===== src/rtl/uart_tx_if.sv =====
// uart_tx_if: transmit-side handshake and serial line for uart_tx.
//   master: drives tx_data/tx_en; observes tx_ready, tx_done, tx_busy, tx.
//   slave : the transmitter itself.
//   tx_data    byte to send, sampled only on accept (tx_en & tx_ready)
//   tx_en      send request
//   tx_ready   holding register empty
//   tx_done    one-cycle pulse at frame completion
//   tx_busy    transmitter not idle
//   tx         serial line, idles high
interface uart_tx_if #(
  parameter int DATA_WIDTH = 8
);
  logic [DATA_WIDTH-1:0] tx_data;
  logic                  tx_en;
  logic                  tx_ready;
  logic                  tx_done;
  logic                  tx_busy;
  logic                  tx;

  modport master (output tx_data, tx_en, input tx_ready, tx_done, tx_busy, tx);
  modport slave  (input tx_data, tx_en, output tx_ready, tx_done, tx_busy, tx);
endinterface


===== src/rtl/uart_tx.sv =====
// uart_tx: UART transmitter with a one-deep holding register.
//   Frame: start(0), DATA_WIDTH bits LSB first, optional parity, STOP_BITS stop(1).
//   Each bit lasts CPB = SYS_CLK_FREQ/BPS clocks (CPB >= 2 required).
// Ports:
//   clk   system clock
//   rst   synchronous active-high reset
//   bus   uart_tx_if.slave (tx_data, tx_en, tx_ready, tx_done, tx_busy, tx)
// A byte accepted while idle goes straight to the shift register; a byte
// accepted mid-frame waits in the holding register and follows back-to-back.
module uart_tx #(
  parameter int DATA_WIDTH   = 8,
  parameter int BPS          = 115_200,
  parameter int SYS_CLK_FREQ = 50_000_000,
  parameter int PARITY       = 0,   // 0 none, 1 even, 2 odd
  parameter int STOP_BITS    = 1    // 1 or 2
) (
  input  logic      clk,
  input  logic      rst,
  uart_tx_if.slave  bus
);
  localparam int CPB   = SYS_CLK_FREQ / BPS;
  localparam int CNT_W = (CPB > 1) ? $clog2(CPB) : 1;
  localparam int IDX_W = (DATA_WIDTH > 1) ? $clog2(DATA_WIDTH) : 1;
  localparam logic [CNT_W-1:0] CNT_LAST  = CNT_W'(CPB - 1);
  localparam logic [IDX_W-1:0] IDX_LAST  = IDX_W'(DATA_WIDTH - 1);
  localparam logic             STOP_LAST = 1'(STOP_BITS - 1);
  localparam logic             ODD       = (PARITY == 2);

  typedef enum logic [2:0] {
    S_IDLE, S_START, S_DATA, S_PARITY, S_STOP
  } state_t;

  state_t                state_q, state_d;
  logic [CNT_W-1:0]      cnt_q, cnt_d;
  logic [IDX_W-1:0]      idx_q, idx_d;
  logic                  stop_q, stop_d;
  logic [DATA_WIDTH-1:0] shift_q, shift_d;
  logic [DATA_WIDTH-1:0] hold_q, hold_d;
  logic                  hold_full_q, hold_full_d;
  logic                  ready_q, ready_d;
  logic                  done_q, done_d;
  logic                  tx_q, tx_d;
  logic                  accept, cnt_last;

  always_ff @(posedge clk) begin
    if (rst) begin
      state_q     <= S_IDLE;
      cnt_q       <= '0;
      idx_q       <= '0;
      stop_q      <= 1'b0;
      shift_q     <= '0;
      hold_q      <= '0;
      hold_full_q <= 1'b0;
      ready_q     <= 1'b1;
      done_q      <= 1'b0;
      tx_q        <= 1'b1;
    end else begin
      state_q     <= state_d;
      cnt_q       <= cnt_d;
      idx_q       <= idx_d;
      stop_q      <= stop_d;
      shift_q     <= shift_d;
      hold_q      <= hold_d;
      hold_full_q <= hold_full_d;
      ready_q     <= ready_d;
      done_q      <= done_d;
      tx_q        <= tx_d;
    end
  end

  always_comb begin
    state_d     = state_q;
    cnt_d       = '0;
    idx_d       = idx_q;
    stop_d      = stop_q;
    shift_d     = shift_q;
    hold_d      = hold_q;
    hold_full_d = hold_full_q;
    done_d      = 1'b0;
    accept      = bus.tx_en & ready_q;
    cnt_last    = (cnt_q == CNT_LAST);

    if (state_q != S_IDLE) cnt_d = cnt_q + 1'b1;

    case (state_q)
      S_IDLE: begin
        // A held byte here means it landed on the last stop cycle.
        if (hold_full_q) begin
          shift_d     = hold_q;
          hold_full_d = 1'b0;
          state_d     = S_START;
        end else if (accept) begin
          shift_d = bus.tx_data;
          state_d = S_START;
        end
      end
      S_START: begin
        if (cnt_last) begin
          cnt_d   = '0;
          idx_d   = '0;
          state_d = S_DATA;
        end
      end
      S_DATA: begin
        if (cnt_last) begin
          cnt_d = '0;
          if (idx_q == IDX_LAST) begin
            idx_d   = '0;
            stop_d  = 1'b0;
            state_d = (PARITY != 0) ? S_PARITY : S_STOP;
          end else begin
            idx_d = idx_q + 1'b1;
          end
        end
      end
      S_PARITY: begin
        if (cnt_last) begin
          cnt_d   = '0;
          stop_d  = 1'b0;
          state_d = S_STOP;
        end
      end
      S_STOP: begin
        if (cnt_last) begin
          cnt_d = '0;
          if (stop_q == STOP_LAST) begin
            done_d = 1'b1;
            stop_d = 1'b0;
            // Back-to-back: start bit goes out in the same cycle as tx_done.
            if (hold_full_q) begin
              shift_d     = hold_q;
              hold_full_d = 1'b0;
              state_d     = S_START;
            end else begin
              state_d = S_IDLE;
            end
          end else begin
            stop_d = stop_q + 1'b1;
          end
        end
      end
      default: state_d = S_IDLE;
    endcase

    // Accept mid-frame parks the byte; ready_q guarantees the hold is empty.
    if (accept && (state_q != S_IDLE)) begin
      hold_d      = bus.tx_data;
      hold_full_d = 1'b1;
    end

    // Ready drops right after a park and rises one cycle after the hold drains.
    ready_d = ~(hold_full_q | hold_full_d);

    // Line level is computed for the next state so tx comes straight off a flop.
    tx_d = 1'b1;
    case (state_d)
      S_START:  tx_d = 1'b0;
      S_DATA:   tx_d = shift_d[idx_d];
      S_PARITY: tx_d = (^shift_d) ^ ODD;
      default:  tx_d = 1'b1;
    endcase
  end

  assign bus.tx       = tx_q;
  assign bus.tx_ready = ready_q;
  assign bus.tx_done  = done_q;
  assign bus.tx_busy  = (state_q != S_IDLE);
endmodule


===== src/flat_wrapper.sv =====
// flat-port wrapper written by rule: the top's interface ports become plain ports
module uart_tx_flat 
#(
  parameter int DATA_WIDTH   = 8,
  parameter int BPS          = 115_200,
  parameter int SYS_CLK_FREQ = 50_000_000,
  parameter int PARITY       = 0,                           
  parameter int STOP_BITS    = 1             
)
  (clk, rst, bus_tx_data, bus_tx_en, bus_tx_ready, bus_tx_done, bus_tx_busy, bus_tx);
  uart_tx_if #(.DATA_WIDTH(DATA_WIDTH)) bus_i ();
  input  logic clk;
  input  logic rst;
  input wire logic [$bits(bus_i.tx_data)-1:0] bus_tx_data;
  input wire logic [$bits(bus_i.tx_en)-1:0] bus_tx_en;
  output wire logic [$bits(bus_i.tx_ready)-1:0] bus_tx_ready;
  output wire logic [$bits(bus_i.tx_done)-1:0] bus_tx_done;
  output wire logic [$bits(bus_i.tx_busy)-1:0] bus_tx_busy;
  output wire logic [$bits(bus_i.tx)-1:0] bus_tx;
  assign bus_i.tx_data = bus_tx_data;
  assign bus_i.tx_en = bus_tx_en;
  assign bus_tx_ready = bus_i.tx_ready;
  assign bus_tx_done = bus_i.tx_done;
  assign bus_tx_busy = bus_i.tx_busy;
  assign bus_tx = bus_i.tx;
  uart_tx #(.DATA_WIDTH(DATA_WIDTH), .BPS(BPS), .SYS_CLK_FREQ(SYS_CLK_FREQ), .PARITY(PARITY), .STOP_BITS(STOP_BITS)) u_core (.clk(clk), .rst(rst), .bus(bus_i));
endmodule

===== config.mk =====
export PLATFORM = ihp-sg13g2
export DESIGN_NAME = uart_tx_flat
export DESIGN_NICKNAME = d
export VERILOG_FILES = /design/src/rtl/uart_tx_if.sv /design/src/rtl/uart_tx.sv /design/src/flat_wrapper.sv
export SDC_FILE = /design/constraint.sdc
export NUM_CORES = 1
export LEC_CHECK = 0
export BUFFER_PORTS_ARGS = -buffer_cell sg13g2_buf_2
export CAP_MARGIN = 20
export CORE_MARGIN = 20
export CORE_UTILIZATION = 40
export DETAILED_ROUTE_END_ITERATION = 6
export GPL_TIMING_DRIVEN = 0
export PLACE_DENSITY = 0.63
export SETUP_SLACK_MARGIN = 0.2
export SLEW_MARGIN = 5
export SYNTH_ARGS = -nofsm -noshare
export SYNTH_HDL_FRONTEND = slang
export SYNTH_SLANG_ARGS = --single-unit

===== constraint.sdc =====
create_clock -name clk -period 2.4 [get_ports clk]
set_input_delay 0.48 -clock clk [delete_from_list [all_inputs] [get_ports clk]]
set_output_delay 0.48 -clock clk [all_outputs]
set_load 0.05 [all_outputs]

==> results of run 1 <==
-- tightest hold or removal path, stage by stage, from the launching register on --
cell and delay (ps):
dfrbpq_1 180, nand2_1 40, a21oi_1 50
-- layout make-up --
| class | count | area share (%) |
|---|---|---|
| buffer | 12 | 2.01 |
| tie | 35 | 5.87 |
| inverter | 19 | 2.39 |
| clock inverter | 5 | 0.629 |
| multi-input combinational | 184 | 41.5 |
| sequential | 35 | 39.7 |
| clock buffer | 9 | 3.02 |
| timing repair buffer | 26 | 4.91 |
-- synthesized netlist by cell type --
cell      number
dfrbpq_1      35
xnor2_1       10
xor2_1         4
nand2_1       34
tiehi          1
nor3_2         1
inv_1         19
nor2_1        29
nand3_1       10
nor4_2         1
nand4_1       12
a21oi_1       16
nor2b_1        3
mux4_1         1
and3_1         1
nor4_1         2
or4_1          2
or2_1          2
a22oi_1        6
buf_1         12
o21ai_1       18
a221oi_1       8
mux2_1         1
and2_1         7
nand3b_1       1
nor3_1        10
nand2b_1       3
or3_1          2
-- sequential cells by signal (all words and copies together) (netlist names) --
name	flops
u_core.idx_q	3
u_core.bus.tx_ready	1
u_core.cnt_q	9
u_core.hold_q	8
u_core.state_q	3
u_core.shift_q	8
u_core.bus.tx	1
u_core.bus.tx_done	1
u_core.hold_full_q	1
-- worst paths after layout --
kind / startpoint / end / slack [ps] / depth (start not counted)
setup / recovery: u_core.cnt_q[0] / u_core.bus.tx / 480 / 8
hold / removal: u_core.hold_q[6] / u_core.hold_q[6] / 300 / 2
setup reg to reg: u_core.cnt_q[0] / u_core.bus.tx / 480 / 8
hold reg to reg: u_core.hold_q[6] / u_core.hold_q[6] / 300 / 2
-- cell usage in the layout, fill, tap and decap left out, types with 2 or more instances in the layout --
cell / synthesis / routed
nor2b_1: 3 / 3
xor2_1: 4 / 4
or3_1: 2 / 2
or4_1: 2 / 2
inv_1: 19 / 24
nor2_1: 29 / 29
nand4_1: 12 / 12
a21oi_1: 16 / 16
dfrbpq_1: 35 / 35
and2_1: 7 / 7
tiehi: 1 / 35
xnor2_1: 10 / 10
nand2b_1: 3 / 3
buf_4: 0 / 9
nor3_1: 10 / 10
buf_1: 12 / 25
a22oi_1: 6 / 6
a221oi_1: 8 / 8
o21ai_1: 18 / 18
buf_2: 0 / 13
or2_1: 2 / 2
nor4_1: 2 / 2
nand3_1: 10 / 10
nand2_1: 34 / 34
-- what timing repair did --
item,4_1_cts,5_1_grt
setup buffers,0,3
hold buffers,0,0
setup endpoints to repair,0,1
-- power by group through the flow --
| stage | logic [mW] | clock network [mW] | registers [mW] |
|---|---|---|---|
| 6_report | 0.128 | 0.294 | 0.822 |
| 5_1_grt | 0.143 | 0.329 | 0.822 |
| 4_1_cts | 0.128 | 0.305 | 0.821 |
| 3_5_place_dp | 0.127 | 0 | 0.831 |
| 3_3_place_gp | 0.123 | 0 | 0.831 |
| 2_1_floorplan | 0.0876 | 0 | 0.833 |
-- per-stage QoR --
stage	cells	utilization, %	area, um2	total power [mW]
5_1_grt	325	49.6	4320	1.29
4_1_cts	322	49.4	4300	1.25
2_1_floorplan	285	-	3950	0.921
6_report	325	49.6	4320	1.24
3_3_place_gp	298	46.8	4070	0.953
3_5_place_dp	308	47.6	4140	0.959
-- per-layer routing --
metal   part of all wire, %  track usage (%)  up-vias
Metal1                    -                -     1004
Metal2                   51             13.0      805
Metal3                   47             9.26       25
Metal4                  1.6                0        0
Metal5                    0                0        -
-- cells by family after synthesis --
group / count (synthesis) / synth area share [%]
other: 1 / 0.196
buffers and inverters: 31 / 5.14
AND/OR/NAND/NOR: 120 / 28.2
flip-flops: 35 / 46.3
XOR/XNOR: 14 / 5.48
AO/OA/AOI/OAI: 48 / 13.2
multiplexers: 2 / 1.52
==> results.yml, run 1 <==
power_and_ir_drop:
  pwr-share-clk_pct: 23.7
  leakage_nw: 281
  sw_frac_of_total_pct: 19.4
  intPower_mw: 1.00
  peakVddDrop_v: 0.00222
  seqPwrFrac_pct: 66.0
  power_frac_comb_pct: 10.3
  p_switching_mw: 0.242
  power.density_mw_per_mm2: 288
clocking:
  clock-sinks: 35
  clk_latency_ps: 240
  numCtsBuffers: 9
  root_buffer: "buf_4"
  clkTransAtPathRegs_ps: 40
  cts_max_level: 3
  max-clock-path-buffers: 2
  cts_tree: "done"
  cts_resized: 0
setup_path:
  crit_path_start_kind: "flip-flop"
  required_ps: 2490
  cp_max_fo: 7
  cp_data_arrival_time_ps: 2010
  worstSetupEndpointType: "flip-flop"
  crit_buf_inv: 0
  slowest_stage: "a221oi_1"
  criticalPathCategory: "reg2reg"
  cpPeakStageDelay_ps: 290
  path_cells: "nand3b_1, nor4_2, a22oi_1, a221oi_1, xor2_1, xnor2_1, or4_1, nand4_1"
  crit_family: "simple AND/OR/NAND/NOR gates"
route:
  drt_first_iter_violations: 125
  wl_metal2_mm: 3.43
  wl_metal3_mm: 3.18
  viasPerCell: 5.64
  routed-wl-metal4_um: 105
  drc: 0
  first_pass_iters: 4
  vias: 1834
  ant_nets: 0
  avgRoutedWirePerCell_um: 20.6
  wirelength_mm: 6.71
finish:
  seqCellArea_mm2: 0.00171
  area_growth_pct: 16.6
  drive_above_1_share_pct: 7.38
  nNetsFinal: 333
  num_antenna_cells: 0
  multi_input_area_mm2: 0.00179
  nFillCells: 550
global_routing:
  grt_usage_pct: 5.46
  grt_pass1_vias: 1882
  grt_pass1_wl_mm: 10.9
  antenna_found_initial: 0
  grt-ovfl-total: 0
  grt_start_max_net_pins: 9
min_path:
  hold_class: "reg2reg"
place:
  port_buffers: 13
  dp_hpwl_mm: 5.18
  dp_slack_ps: 373
  place_congestion: 0.482
die:
  boundaryPins: 15
  die_y_um: 136
  taps: 0
  start_util_pct: 42.6
  fp.dieW_um: 136
  dieArea_mm2: 0.0186
  coreArea_mm2: 0.00871
  placementRows: 24
sta:
  layout_setup_ws_ps: 479
  maxSlewHeadroom_pct: 88.7
  worst_pin_slew_ps: 284
  setup_violations: 0
  rsz0062_at_grt: "false"
  period_share_pct: 80.0
  setup_tns_ps: 0
  finalHoldViolations: 0
  slew_viol_final: 0
  min_period_ps: 1920
  worst_clock_skew_ps: 9.82
  max_freq_mhz: 521
  drv_fanout: 0
  whs_ps: 304
logic_synthesis:
  yosys.area.top_type_share_pct: 46.3
  synth.area.top_cells: "dfrbpq_1 (46%), nand2_1 (6.7%), nor2_1 (5.7%), o21ai_1 (4.4%), a21oi_1 (3.9%)"
  syn-instance-count: 251
  yosys.area.top_type: "dfrbpq_1"
  synthDistinctLibCells: 28
  ys_seq_area_share_pct: 46.3
  syn_area_mm2: 0.00371
  synth_seq_cells: 35
  avgSynthCellArea_um2: 14.8
  yosysWarnings: 1
status:
  status: "finished, final reports clean"
flow_run:
  cap_violations: 0
Note: power is estimated with default switching activity, not from simulation.
==> run 2: changes to the inputs <==
--- a/config.mk
+++ b/config.mk
@@ -5,13 +5,14 @@
 export SDC_FILE = /design/constraint.sdc
 export NUM_CORES = 1
 export LEC_CHECK = 0
+export ABC_AREA = 1
 export BUFFER_PORTS_ARGS = -buffer_cell sg13g2_buf_2
 export CAP_MARGIN = 20
 export CORE_MARGIN = 20
 export CORE_UTILIZATION = 40
 export DETAILED_ROUTE_END_ITERATION = 6
 export GPL_TIMING_DRIVEN = 0
-export PLACE_DENSITY = 0.63
+export PLACE_DENSITY = 0.62
 export SETUP_SLACK_MARGIN = 0.2
 export SLEW_MARGIN = 5
 export SYNTH_ARGS = -nofsm -noshare
==> constraint.sdc (replaced) <==
create_clock -name clk -period 1.8 [get_ports clk]
set_input_delay 0.36 -clock clk [delete_from_list [all_inputs] [get_ports clk]]
set_output_delay 0.36 -clock clk [all_outputs]
set_load 0.05 [all_outputs]
==> results.yml, run 2 <==
status:
  status: "finished, final reports clean"
route:
  vias: 2046
  first_pass_iters: 4
  wirelength_mm: 7.26
  wl_metal2_mm: 3.84
  avgRoutedWirePerCell_um: 19.0
  viasPerCell: 5.34
  routed-wl-metal4_um: 358
  drt_first_iter_violations: 113
  wl_metal3_mm: 3.04
  ant_nets: 0
  drc: 0
logic_synthesis:
  synth.area.top_cells: "dfrbpq_1 (44%), nand2_1 (13%), nor2_1 (6.9%), o21ai_1 (5.6%), inv_1 (5.3%)"
  synthTopCellsByCount: "nand2_1 (69), inv_1 (38), nor2_1 (37), dfrbpq_1 (35), o21ai_1 (24)"
  synth_comb_area_leader: "simple AND/OR/NAND/NOR gates"
  syn-instance-count: 303
  yosys.area.top_type: "dfrbpq_1"
  synthXorXnorAreaFrac_pct: 3.34
  syn_area_mm2: 0.00391
  yosys.area.top_type_share_pct: 43.9
  synth_simple_gate_area_share_pct: 34.8
  synth_compound_area_share_pct: 11.2
  yosysWarnings: 1
  yosysMostFrequentCell: "nand2_1"
  synth.area.mux_share_pct: 0
  ys_seq_area_share_pct: 43.9
  synthDistinctLibCells: 24
  avgSynthCellArea_um2: 12.9
  synth_top_flop_cell: "dfrbpq_1"
  synth_seq_cells: 35
min_path:
  hold_class: "in2reg"
  hold_depth: 2
sta:
  worst_clock_skew_ps: 4.75
  finalHoldViolations: 0
  slew_viol_final: 0
  setup_violations: 0
  setup_tns_ps: 0
  min_period_ps: 1580
  drv_fanout: 0
  whs_ps: 280
  max_freq_mhz: 635
  period_share_pct: 87.6
  rsz0062_at_grt: "true"
  worst_pin_slew_ps: 253
  maxSlewHeadroom_pct: 89.9
finish:
  nFillCells: 602
  drive_above_1_share_pct: 15.9
  area_growth_pct: 18.7
  num_antenna_cells: 0
  final_cell_mix: "nand2_1 (63), inv_1 (43), tiehi (35)"
  reg_top3: "u_core.cnt_q (9), u_core.hold_q (8), u_core.shift_q (8)"
  regMostFlops: "u_core.cnt_q"
  largest_reg_flops: 9
  final_area_mm2: 0.00464
  layout_commonest_cell: "nand2_1"
  nNetsFinal: 391
place:
  dp_hpwl_mm: 5.69
  dpl_cell_area_mm2: 0.00434
  place_congestion: 0.473
  port_buffers: 13
setup_path:
  required_ps: 1910
  worstSetupEndpointType: "flip-flop"
  reg2reg_depth: 13
  cp_max_fo: 8
  criticalPathCategory: "reg2reg"
  crit_path_start_kind: "flip-flop"
  cp_data_arrival_time_ps: 1680
global_routing:
  antenna_found_initial: 0
  grt-ovfl-total: 0
  grt_usage_pct: 5.36
  grt_start_max_net_pins: 9
  grt_pass1_wl_mm: 11.7
  grt_pass1_vias: 1994
die:
  start_util_pct: 42.0
  dieArea_mm2: 0.0193
  fp.dieW_um: 139
  placementRows: 25
  taps: 0
  boundaryPins: 15
  die_y_um: 139
  coreArea_mm2: 0.00930
flow_run:
  cap_violations: 0
clocking:
  clock-sinks: 35
  clkTransAtPathRegs_ps: 40
  numCtsBuffers: 9
  max-clock-path-buffers: 2
  clk_latency_ps: 230
  root_buffer: "buf_4"
  cts_max_level: 3
  cts_tree: "done"
power_and_ir_drop:
  power.density_mw_per_mm2: 387
  peakVddDrop_v: 0.00486
  leakage_nw: 300
## run 2: cell count changes in the layout (fill, tap and decap cells not counted), moves of 10 or more
cell,before,now
nand2_1,34,63
inv_1,24,43
nand2_2,0,13
nand3_1,10,21
nand4_1,12,2
## run 2: through the flow
step	cells	util [%]	total power [mW]	setup slack, ps
3_3_place_gp	350	46.0	1.39	33.1
2_1_floorplan	337	-	1.33	300
4_1_cts	379	49.1	1.79	210
6_report	383	49.9	1.80	224
5_1_grt	383	49.9	1.88	80.0
3_5_place_dp	358	46.6	1.40	32.4
## run 2: worst max-delay path, cell delays in order, from the launching register on
cell and delay (ps):
dfrbpq_1 240, inv_1 110, nand2_2 120, nor2_2 80, buf_2 140, nand2_1 90, o21ai_1 150, a21oi_2 110
xnor2_1 130, nand2_1 60, nand2_1 60, nand2_1 40, nand3_1 80, nand2_1 50
## run 2: path summary, 6_finish.rpt
path                startpoint                end  slack [ps]
max reg2reg  u_core.state_q[2]      u_core.bus.tx         220
min                        rst  u_core.state_q[1]         280
max          u_core.state_q[2]      u_core.bus.tx         220
min reg2reg    u_core.cnt_q[0]    u_core.cnt_q[0]         290
## run 2: cell families (layout without fill, tap and decap cells)
logic type                count (synthesis)  in the layout
and+or+nand+nor                         166            166
AOI/OAI and AO/OA                        47             47
buffers and inverters                    45             91
DFF                                      35             35
xor gates and xnor gates                  9              9
other                                     1             35
## run 2: where the power goes
part           switching (mW)  internal [mW]
Sequential             0.0149           1.10
Clock                   0.192          0.191
Combinational           0.187          0.112
Total                   0.393           1.40
## run 2: cell type report
cell class / instances / area, um2 / share of cell area (%)
buffer: 5 / 38.1 / 0.821
clock buffer: 9 / 131 / 2.81
clock inverter: 5 / 27.2 / 0.586
inverter: 40 / 221 / 4.77
multi-input combinational: 222 / 1980 / 42.6
sequential: 35 / 1720 / 37.0
tie: 35 / 254 / 5.47
timing repair buffer: 32 / 276 / 5.94
## run 2: repair_timing
| item | 4_1_cts | 5_1_grt |
|---|---|---|
| cloned | 0 | 0 |
| setup endpoints to repair | 1 | 3 |
| hold buffers | 0 | 0 |
| pin swaps | 2 | 3 |
| setup buffers | 7 | 4 |
| resized for setup | 3 | 14 |
## run 2: per-layer routing
metal	global-route usage (%)	vias to the layer above	share of wire (%)
Metal3	8.09	61	42
Metal1	-	1111	-
Metal5	0	-	0.30
Metal4	0.241	4	4.9
Metal2	13.9	870	53
==> run 3: changes to the inputs <==
--- a/config.mk
+++ b/config.mk
@@ -10,8 +10,8 @@
 export CAP_MARGIN = 20
 export CORE_MARGIN = 20
 export CORE_UTILIZATION = 40
+export CTS_CLUSTER_SIZE = 6
 export DETAILED_ROUTE_END_ITERATION = 6
-export GPL_TIMING_DRIVEN = 0
 export PLACE_DENSITY = 0.62
 export SETUP_SLACK_MARGIN = 0.2
 export SLEW_MARGIN = 5
==> constraint.sdc (replaced) <==
create_clock -name clk -period 1.8 [get_ports clk]
set_input_delay 0.36 -clock clk [delete_from_list [all_inputs] [get_ports clk]]
set_output_delay 0.36 -clock clk [all_outputs]
set_load 0.005 [all_outputs]
==> results.yml, run 3 (synthesized netlist as in run 2, its figures left out) <==
die:
  coreArea_mm2: 0.00930
  fp.dieW_um: 139
  dieArea_mm2: 0.0193
  taps: 0
  start_util_pct: 42.0
  die_y_um: 139
  boundaryPins: 15
  placementRows: 25
place:
  port_buffers: 14
  dp_hpwl_mm: 5.69
  place_inst: 357
  place_congestion: 0.473
setup_path:
  criticalPathCategory: "reg2reg"
  crit_family: "simple AND/OR/NAND/NOR gates"
  path_common_cell: "nand2_1"
  cp_max_fo: 6
  required_ps: 1920
  worstSetupEndpointType: "flip-flop"
  cpPeakStageDelay_ps: 210
  crit_buf_inv: 1
  cp_data_arrival_time_ps: 1650
  reg2reg_slack_ps: 270
  slowest_stage: "dfrbpq_1"
  path_cells: "nand2_2, nor2_2, nand3_1, buf_4, a21oi_2, nand2_2, nand2_1, nor2b_2, xnor2_1, xnor2_1, nand2_1, nand3_1, nand2_1"
  crit_path_start_kind: "flip-flop"
sta:
  max_freq_mhz: 653
  slew_viol_final: 0
  min_period_ps: 1530
  maxSlewHeadroom_pct: 90.1
  finalHoldViolations: 0
  worst_pin_slew_ps: 249
  drv_fanout: 0
  setup_tns_ps: 0
  period_share_pct: 85.1
  worst_clock_skew_ps: 7.13
  setup_violations: 0
  rsz0062_at_grt: "true"
global_routing:
  grt_start_max_net_pins: 9
  grt_pass1_vias: 2020
  grt_pass1_wl_mm: 11.8
  grt-ovfl-total: 0
  grt_usage_pct: 5.55
  antenna_found_initial: 0
route:
  avgRoutedWirePerCell_um: 19.0
  vias: 2014
  ant_nets: 0
  drc: 0
  first_pass_iters: 4
  drt_first_iter_violations: 139
  wirelength_mm: 7.28
  viasPerCell: 5.26
finish:
  regMostFlops: "u_core.cnt_q"
  reg_top3: "u_core.cnt_q (9), u_core.hold_q (8), u_core.shift_q (8)"
  final_cell_mix: "nand2_1 (63), inv_1 (42), nor2_1 (35), tiehi (35), dfrbpq_1 (30)"
  layout_commonest_cell: "nand2_1"
  fin_cells: 383
  nNetsFinal: 391
  area_growth_pct: 18.6
  largest_reg_flops: 9
  drive_above_1_share_pct: 15.9
  num_antenna_cells: 0
power_and_ir_drop:
  power.density_mw_per_mm2: 388
  finalPower_mw: 1.80
  leakage_nw: 302
  peakVddDrop_v: 0.00256
clocking:
  max-clock-path-buffers: 2
  numCtsBuffers: 9
  clock-sinks: 35
  clk_latency_ps: 230
  cts_max_level: 3
  clkTransAtPathRegs_ps: 50
  cts_tree: "done"
  root_buffer: "buf_4"
  hold_buffers: 0
min_path:
  hold_class: "reg2reg"
status:
  status: "finished, final reports clean"
flow_run:
  cap_violations: 0
[run 3: changes by cell type in the layout (fill, tap and decap cells not counted)]
cell | before | now
buf_1 | 18 | 20
dfrbpq_1 | 33 | 30
inv_2 | 2 | 3
dfrbpq_2 | 2 | 5
nor2_1 | 33 | 35
nor2_2 | 8 | 6
buf_2 | 17 | 15
inv_1 | 43 | 42
[run 3: per-layer routing]
| metal | global-route usage [%] | vias up | wire (um) |
|---|---|---|---|
| Metal5 | 0 | - | 1 |
| Metal4 | 0 | 2 | 322 |
| Metal3 | 8.71 | 51 | 3110 |
| Metal2 | 14.1 | 849 | 3840 |
| Metal1 | - | 1112 | - |
[run 3: power breakdown]
group | switching [mW] | internal (mW)
clock network | 0.204 | 0.192
logic | 0.174 | 0.113
registers | 0.0165 | 1.10
total | 0.394 | 1.40
[run 3: worst paths after layout]
| path | endpoint | from | depth (start not counted) |
|---|---|---|---|
| worst min-delay path | u_core.cnt_q[0] | u_core.cnt_q[0] | 1 |
| worst max register to register | u_core.bus.tx | u_core.cnt_q[8] | 13 |
| worst min register to register | u_core.cnt_q[0] | u_core.cnt_q[0] | 1 |
| worst max-delay path | u_core.bus.tx | u_core.cnt_q[8] | 13 |
[run 3: layout make-up]
cell class              instances  area, um2
flip-flops and latches         35       1720
clock buffers                   9        131
tie cells                      35        254
clock inverters                 5       27.2
inverters                      40        223
repair buffers                 37        310
multi-input cells             222       1970
fillers                       579       4660
[run 3: worst register-to-register path, stage delays in order, from the launching register on]
cell      delay [ps]
dfrbpq_1         210
nand2_2           70
nor2_2            80
nand3_1           80
buf_4            100
a21oi_2          120
nand2_2          130
nand2_1           70
nor2b_2          160
xnor2_1          140
xnor2_1          110
nand2_1           60
nand3_1           40
nand2_1           50
[run 3: stage by stage]
stage          worst slack [ps]  instance area, um2  util, %  hold slack, ps
6_report                    269                4640     49.9             271
5_1_grt                     101                4640     49.9             281
4_1_cts                     207                4510     48.5             288
3_5_place_dp                133                4330     46.5             277
3_3_place_gp                123                4330     46.5             274
2_1_floorplan               388                4160        -             257
[run 3: timing repair]
action / in CTS / in global routing
endpoints found under the setup margin: 1 / 1
pin swaps: 0 / 8
endpoints found under the hold margin: 0 / 0
setup buffers: 2 / 10
resized for setup: 0 / 18
